**src/rtl/lms_fir_engine.sv**
```systemverilog
// Adaptive LMS FIR engine. Each fir_go does a weight update, a delay-line shift and a serial
// MAC pass. All three steps share one 16x16 signed multiplier.
module lms_fir_engine #(
  parameter int unsigned TAPS = 16,
  parameter int unsigned FRAC = 15
) (
  input  logic        clk,
  input  logic        rst,
  input  logic        fir_go,
  input  logic [15:0] x_in,
  input  logic [15:0] weight_adjust,
  output logic [31:0] fir_out,
  output logic        fir_done,
  output logic        busy
);

  localparam int unsigned KW = (TAPS > 1) ? $clog2(TAPS) : 1;
  localparam int unsigned AW = 32 + $clog2(TAPS);
  localparam logic [KW-1:0] KLast = KW'(TAPS - 1);

  typedef enum logic [2:0] {StIdle, StUpd, StShift, StMac, StDone} state_e;

  state_e                state_q, state_d;
  logic [KW-1:0]         k_q, k_d;
  logic signed [AW-1:0]  acc_q, acc_d;
  logic signed [15:0]    x_q [TAPS];
  logic signed [15:0]    x_d [TAPS];
  logic signed [15:0]    w_q [TAPS];
  logic signed [15:0]    w_d [TAPS];
  logic signed [15:0]    xin_q, xin_d;
  logic signed [15:0]    wa_q, wa_d;
  logic [31:0]           fir_out_q, fir_out_d;
  logic                  fir_done_q, fir_done_d;
  logic                  busy_q, busy_d;

  // Shared multiplier: the step term during UPD, the weight during MAC; both use x[k].
  logic signed [15:0] mul_a, mul_b;
  logic signed [31:0] prod;
  assign mul_a = (state_q == StMac) ? w_q[k_q] : wa_q;
  assign mul_b = x_q[k_q];
  assign prod  = mul_a * mul_b;

  logic signed [31:0] upd_sh;
  logic signed [32:0] upd_sum;
  logic signed [15:0] w_new;
  assign upd_sh  = prod >>> FRAC;
  assign upd_sum = {{17{w_q[k_q][15]}}, w_q[k_q]} + {upd_sh[31], upd_sh};

  always_comb begin
    if (upd_sum > 33'sd32767) begin
      w_new = 16'sh7FFF;
    end else if (upd_sum < -33'sd32768) begin
      w_new = 16'sh8000;
    end else begin
      w_new = upd_sum[15:0];
    end
  end

  // Result fits in 32 bits only when every bit above bit 30 matches the sign.
  logic [31:0] acc_sat;
  always_comb begin
    if (acc_q[AW-1:31] == '0 || acc_q[AW-1:31] == '1) begin
      acc_sat = acc_q[31:0];
    end else begin
      acc_sat = acc_q[AW-1] ? 32'h8000_0000 : 32'h7FFF_FFFF;
    end
  end

  always_comb begin
    state_d    = state_q;
    k_d        = k_q;
    acc_d      = acc_q;
    x_d        = x_q;
    w_d        = w_q;
    xin_d      = xin_q;
    wa_d       = wa_q;
    fir_out_d  = fir_out_q;
    fir_done_d = 1'b0;
    busy_d     = busy_q;
    unique case (state_q)
      StIdle: begin
        if (fir_go) begin
          xin_d   = x_in;
          wa_d    = weight_adjust;
          k_d     = '0;
          busy_d  = 1'b1;
          state_d = StUpd;
        end
      end
      StUpd: begin
        w_d[k_q] = w_new;
        if (k_q == KLast) begin
          k_d     = '0;
          state_d = StShift;
        end else begin
          k_d = k_q + KW'(1);
        end
      end
      StShift: begin
        for (int j = 1; j < int'(TAPS); j++) begin
          x_d[j] = x_q[j-1];
        end
        x_d[0]  = xin_q;
        acc_d   = '0;
        k_d     = '0;
        state_d = StMac;
      end
      StMac: begin
        acc_d = acc_q + {{(AW-32){prod[31]}}, prod};
        if (k_q == KLast) begin
          state_d = StDone;
        end else begin
          k_d = k_q + KW'(1);
        end
      end
      StDone: begin
        fir_out_d  = acc_sat;
        fir_done_d = 1'b1;
        busy_d     = 1'b0;
        state_d    = StIdle;
      end
      default: state_d = StIdle;
    endcase
  end

  always_ff @(posedge clk) begin
    if (rst) begin
      state_q    <= StIdle;
      k_q        <= '0;
      acc_q      <= '0;
      xin_q      <= '0;
      wa_q       <= '0;
      fir_out_q  <= '0;
      fir_done_q <= 1'b0;
      busy_q     <= 1'b0;
      for (int j = 0; j < int'(TAPS); j++) begin
        x_q[j] <= '0;
        w_q[j] <= '0;
      end
    end else begin
      state_q    <= state_d;
      k_q        <= k_d;
      acc_q      <= acc_d;
      xin_q      <= xin_d;
      wa_q       <= wa_d;
      fir_out_q  <= fir_out_d;
      fir_done_q <= fir_done_d;
      busy_q     <= busy_d;
      x_q        <= x_d;
      w_q        <= w_d;
    end
  end

  assign fir_out  = fir_out_q;
  assign fir_done = fir_done_q;
  assign busy     = busy_q;

endmodule

```
**config.mk**
```make
export PLATFORM = asap7
export DESIGN_NAME = lms_fir_engine
export DESIGN_NICKNAME = d
export VERILOG_FILES = /design/src/rtl/lms_fir_engine.sv
export SDC_FILE = /design/constraint.sdc
export NUM_CORES = 2
export LEC_CHECK = 0
export BUFFER_PORTS_ARGS = -buffer_cell BUFx2_ASAP7_75t_R
export CAP_MARGIN = 30
export CORE_MARGIN = 1
export CORE_UTILIZATION = 42
export CORNER = BC
export CTS_BUF_LIST = BUFx8_ASAP7_75t_R BUFx16f_ASAP7_75t_R
export CTS_CLUSTER_DIAMETER = 40
export DETAILED_ROUTE_END_ITERATION = 10
export GPL_ROUTABILITY_DRIVEN = 0
export PLACE_DENSITY = 0.63
export SYNTH_ARGS = -nofsm -noshare
export SYNTH_HDL_FRONTEND = slang
export SYNTH_SLANG_ARGS = --single-unit
```
**constraint.sdc**
```tcl
# times in ps, capacitances in fF
create_clock -name clk -period 1800 [get_ports clk]
set_clock_uncertainty 20 [all_clocks]
set_input_delay 0 -clock clk [delete_from_list [all_inputs] [get_ports clk]]
set_output_delay 0 -clock clk [all_outputs]
set_load 10 [all_outputs]
```
# After elaboration in Yosys (flattened, before gate mapping)
# Cells that the tools add are included.
classes:
  add_sub_neg: 3
  n_mul: 1
  n_div: 0
  n_lt_le_gt_ge: 4
  n_eq_ne: 10
  n_shift: 0
  n_mux: 26
  bitwise_logic: 1
  n_reduce_logical: 11
ops:
  columns: ["cell", "n"]
  rows:
  - ["$bwmux 256", 1]
  - ["$bmux 16 s4", 2]
  - ["$mux 16", 8]
  - ["$pmux 36 s2", 1]
  - ["$demux 16 s4", 1]
  - ["$mux 32", 2]
  - ["$add 36x36->36", 1]
  - ["$mul 16x16->32", 1]
  - ["$add 16x17->18", 1]
  - ["$gt 18x16->1 const B", 1]
  - ["$lt 18x16->1 const B", 1]
  - ["$pmux 4 s4", 1]
  - ["$mux 4", 3]
  - ["$pmux 3 s4", 1]
  - ["$mux 3", 3]
  - ["$eq 3x2->1 const B", 2]
  - ["$ne 2x2->1 const B", 3]
  - ["$reduce_and 3->1", 2]
  - ["$eq 5x5->1 const B", 1]
  - ["$ge 5x5->1 const B", 1]
  - ["$logic_not 5->1", 1]
  - ["$lt 5x1->1 const B", 1]
  - ["$not 4->5", 1]
  - ["$add 4x1->4 const B", 1]
  - ["other kinds (12)", 15]
totals:
  register_bits: 621
  latchBits: 0
  ram_bits: 0
  mem_bits_ro: 0
  in_bits: 35
  out_inout_bits: 34
  word_cells: 96
  n_memories: 0

# Logic depth before layout (Yosys ltp)
depth:
  word_depth: 11
  depth_mapped: 64
  mapped_depth_nobuf: 50

# Worst setup path before layout
# No wires, ideal clock.
synth_timing:
  path_type: "reg2reg"
  startpoint: "register k_q[1]"
  endpoint: "register w_q[150] in the netlist's numbering"
  setup_time_ps: 10.1
  arrival_time_ps: 1430.1
  required_time_ps: 1769.9
  path_slack_ps: 339.8
  path_stages_with_launch: 64
  path_buffers: 19
  period_less_slack_ps: 1460.2
  cell_sequence: "DFFHQNx1 -> BUFx3 -> BUFx2 -> BUFx2 -> BUFx2 -> BUFx2 -> BUFx2 -> BUFx2 -> BUFx2 -> BUFx2 -> BUFx2 -> BUFx2 -> BUFx2 -> BUFx2 -> BUFx2 -> OA211x2 -> INVx1 -> OA211x2 -> [... 28 more ...] -> FAx1 -> INVx1 -> FAx1 -> INVx1 -> OR4x1 -> AOI22x1 -> AO211x2 -> AO221x1 -> AOI221x1 -> AO211x2 -> AO221x1 -> AND2x2 -> AND2x2 -> AO21x2 -> BUFx6f -> AO21x2 -> BUFx3 -> OA211x2"
synth_via:
  elab_chain_cells: 11
  elab_cells_between_ends: 20
  cone_classes: "1 x add/sub; 1 x mul; 4 x order compare; 12 x mux; 1 x bitwise; 1 x reduce/logical"
synth_rtl:
  columns: ["element", "line", "source"]
  rows:
  - ["start: declaration", "24", "logic [KW-1:0] k_q, k_d;"]
  - ["start signal: assignment", "142", "k_q <= k_d;"]
  - ["$not 4->5 (not written as such) *", null, null]
  - ["$bmux 16 s4", "39, 47", null]
  - ["$mux 16 (not written as such) (2 in a row)", "39, 47", null]
  - ["$mux 16", "39", "assign mul_a = (state_q == StMac) ? w_q[k_q] : wa_q;"]
  - ["$mul 16x16->32", "41", "assign prod = mul_a * mul_b;"]
  - ["$add 16x17->18", "47", "assign upd_sum = {{17{w_q[k_q][15]}}, w_q[k_q]} + {upd_sh[31], upd_sh};"]
  - ["$lt 18x16->1", "52", "end else if (upd_sum < -33'sd32768) begin"]
  - ["$mux 16", "52", null]
  - ["$mux 16", "50", "if (upd_sum > 33'sd32767) begin"]
  - ["$bwmux 256 *", "91", "w_d[k_q] = w_new;"]
  - ["end signal: assignment", "150", "w_q <= w_d;"]
  - ["end: declaration", "28", "logic signed [15:0] w_q [TAPS];"]
# Every way passes the cells marked *; elsewhere a longest branch is shown, timed or not. The select of a mux whose other input is x is not followed.
# A chain may end at the register's enable or synchronous reset.

# Worst setup path in the final report
layout_timing:
  startpoint: "register k_q[1]"
  endpoint: "register w_q[247] in the netlist's numbering"
# The elaborated chain is that of the path after synthesis.

==> summary.txt <==
Logic synthesis
  • Netlist cell types: 46
  • Yosys warns: 1
  • Leading post-synthesis cells by cell area: DFFHQNx1, OA211x2, NAND2x1, FAx1, INVx1
  • Most common cell in the netlist: INVx1
  • Mapped Cells: 5,110
  • Post-Syn Area: 621 um2
  • Yosys top cell area share: 0.292
  • Sequential element share of the synthesized area: 0.292
  • Async SR Flop Fraction: 0
  • #FFs+latches synth: 621
  • Largest family of logic cells by synthesized area: compound AO/OA/AOI/OAI gates
  • Synth Flop Type: DFFHQNx1
  • Commonest cells in the netlist: INVx1, NAND2x1, OA211x2, DFFHQNx1, BUFx2
  • Post-synthesis simple-gate area fraction: 0.209
  • Synth area leader: DFFHQNx1
  • Post-synthesis compound-gate area fraction: 0.251
  • Syn nets: 5,378
  • Adder-cell area share of the yosys netlist: 0.0920
  • Avg Cell Area, Syn: 0.122 um2
  • Xor/xnor share of the synthesized area: 0.0551

Die
  • Io pins: 69
  • Initial Utilization: 0.422
  • Die height: 40.4 um
  • Rows: 142
  • CORE AREA: 1470 um2
  • Die Span X: 40.4 um
  • Die area: 1640 um2

Power and ir drop
  • Net Switching: 370 uW
  • Sw Share: 0.310
  • Final total power: 1190 uW
  • Clock power frac: 0.333
  • Leak pwr: 0.479 uW
  • P_int: 822 uW
  • Combinational fraction of design power: 0.218
  • Power Dens Cells: 1840 nW/um2
  • Peak supply drop: 0.980 mV
  • Sequential share of power: 0.449

Global route
  • First-pass GRT wire length: 22,100 um
  • Vias in the first global route: 39,518
  • Gr usage total: 0.106
  • Pin count of the biggest net entering global routing: 173
  • Remaining global-route overflow: 0

Timing
  • Fmax: 664 MHz
  • Tcrit/Tclk final: 0.836
  • Post-layout minimum cycle time: 1505 ps
  • WHS: 10.5 ps
  • Max-slew violation total from the final report: 44
  • Hold Violations, Final: 0
  • Slew @ Worst Pin: 333 ps
  • RSZ-0062 raised after global routing: no
  • Finish-stage setup viols: 0
  • Rel. slew slack: -0.0416
  • TNS Setup: 0 ps

Clock tree
  • Clock Latency Late Sink: 80 ps
  • CTS Buf Count: 35
  • Root buf cell: BUFx8
  • H-Tree Depth: 2
  • Clock Sinks: 621
  • Clock buffer depth: 3
  • Reg clk slew, reported paths: 15 ps
  • CTS tree: done

Worst hold path
  • Min-Delay Path Class: in -> reg
  • Hold path startpoint: fir_go
  • Hold Crit Endpoint: k_q[0]
  • Hold Crit Depth: 9

Final layout
  • Core Util, Final: 0.441
  • Final cell count without fillers: 5,525
  • Ant diodes: 0
  • Layout Nets: 5,413
  • Area delta synth->final: 4.60%
  • Share of cells above drive strength 1: 0.400

Placement
  • Placed cells: 5,190
  • # port buffers: 68
  • Dpl hpwl: 9520 um

Drt
  • Drt wl/cell: 2.64 um
  • Post-route ant nets: 0
  • Number of detailed-route iterations in the first pass: 4
  • Routed wire length: 14,600 um
  • Vias: 44,369
  • DR vias/cell: 8.03
  • DR DRC count: 0
  • 1st-iter DRT viols: 1,183

Run
  • Max-Cap Viols: 0

Worst setup path
  • CP Launch Point: k_q[1]
  • CP arrival: 1557 ps
  • Worst r2r src: k_q[1]
  • Worst path required time: 1851 ps
  • CP most frequent cell: FAx1
  • Worst path max stage delay: 94 ps
  • Critical Path End Type: register
  • Reg2reg end: w_q[247]
  • Crit Path Max Fanout: 103
  • Slowest CP cell: FAx1
  • CP Launch Type: register
  • Worst Reg-to-Reg Cells: 42
  • R2r setup slk: 295 ps
  • Setup CP Type: reg -> reg

Run status
  • Failing checks: max-slew violations
  • Status: finished, violations left
==> stage by stage <==
step	setup slack (ps)	area [um2]
after floorplan	340	621
after global placement	339	610
after detailed placement	335	614
after CTS	334	649
after global routing	260	649
final	295	649
==> cells in the final DEF, fill, tap and decap left out, types with 99 or more instances in the layout <==
master    count
AND2x2      272
AO21x1      152
BUFx2       340
DFFHQNx1    619
FAx1        233
INVx1       761
NAND2x1     748
NOR2x1      100
OA211x2     667
OA21x2      266
OR3x1        99
XNOR2x2     146
==> cell families after synthesis <==
kind of cell / Yosys count
AND/OR/NAND/NOR: 1448
AO/OA/AOI/OAI: 1364
buffers and inverters: 1158
flip-flops: 621
adder cells (fa/ha/maj): 306
XOR/XNOR: 213
==> flip-flops by register name, summed over array words and instances (netlist names) <==
signal and cells:
wa_q 16, fir_out 32, x_q 256, state_q 3, k_q 4, xin_q 16, acc_q 36, w_q 256
busy 1, fir_done 1
==> critical path: cells and delay by family, from the launching register on <==
kind / cells / cell delay, ps
AND/OR/NAND/NOR: 11 / 286
AO/OA/AOI/OAI: 13 / 381
XOR/XNOR: 2 / 70
buffers and inverters: 8 / 174
adder cells (fa/ha/maj): 8 / 351
flip-flops: 1 / 80
==> cell type report <==
| cell class | instances | area, um2 |
|---|---|---|
| Timing Repair Buffer | 391 | 32.5 |
| Tap cell | 356 | 10.4 |
| Inverter | 765 | 33.6 |
| Clock inverter | 17 | 2.77 |
| Clock buffer | 44 | 12.1 |
| Fill cell | 7183 | 823 |
| Multi-Input combinational cell | 3331 | 377 |
| Sequential cell | 621 | 181 |
==> how the worst max path moves through the flow <==
stage | end | slack, ps | cells past startpoint
final | w_q[247] | 295 | 42
after global routing | w_q[247] | 260 | 42
after CTS | w_q[247] | 334 | 47
after detailed placement | w_q[247] | 335 | 40
after global placement | w_q[247] | 339 | 46
after floorplan | w_q[150] | 340 | 63
==> per-layer routing <==
layer,vias up,GRT usage,wire length (um)
M2,25501,0.265,5910
M4,168,0.0159,1250
M5,0,0.0124,201
M6,0,0,0
M1,16395,-,-
M7,-,0,0
M3,2305,0.219,7250
==> power groups by stage <==
stage	registers, uW	logic (uW)	clock network, uW
2_1_floorplan	551	219	0
3_3_place_gp	553	234	0
3_5_place_dp	553	241	0
4_1_cts	536	257	400
5_1_grt	535	269	414
6_report	536	260	397
==> timing repair <==
| item | in CTS | in global routing |
|---|---|---|
| setup buffers | 0 | 0 |
| endpoints found under the hold margin | 79 | 0 |
| hold buffers | 272 | 0 |
| gates resized for setup | 0 | 0 |
(Power assumes the default switching activity.)
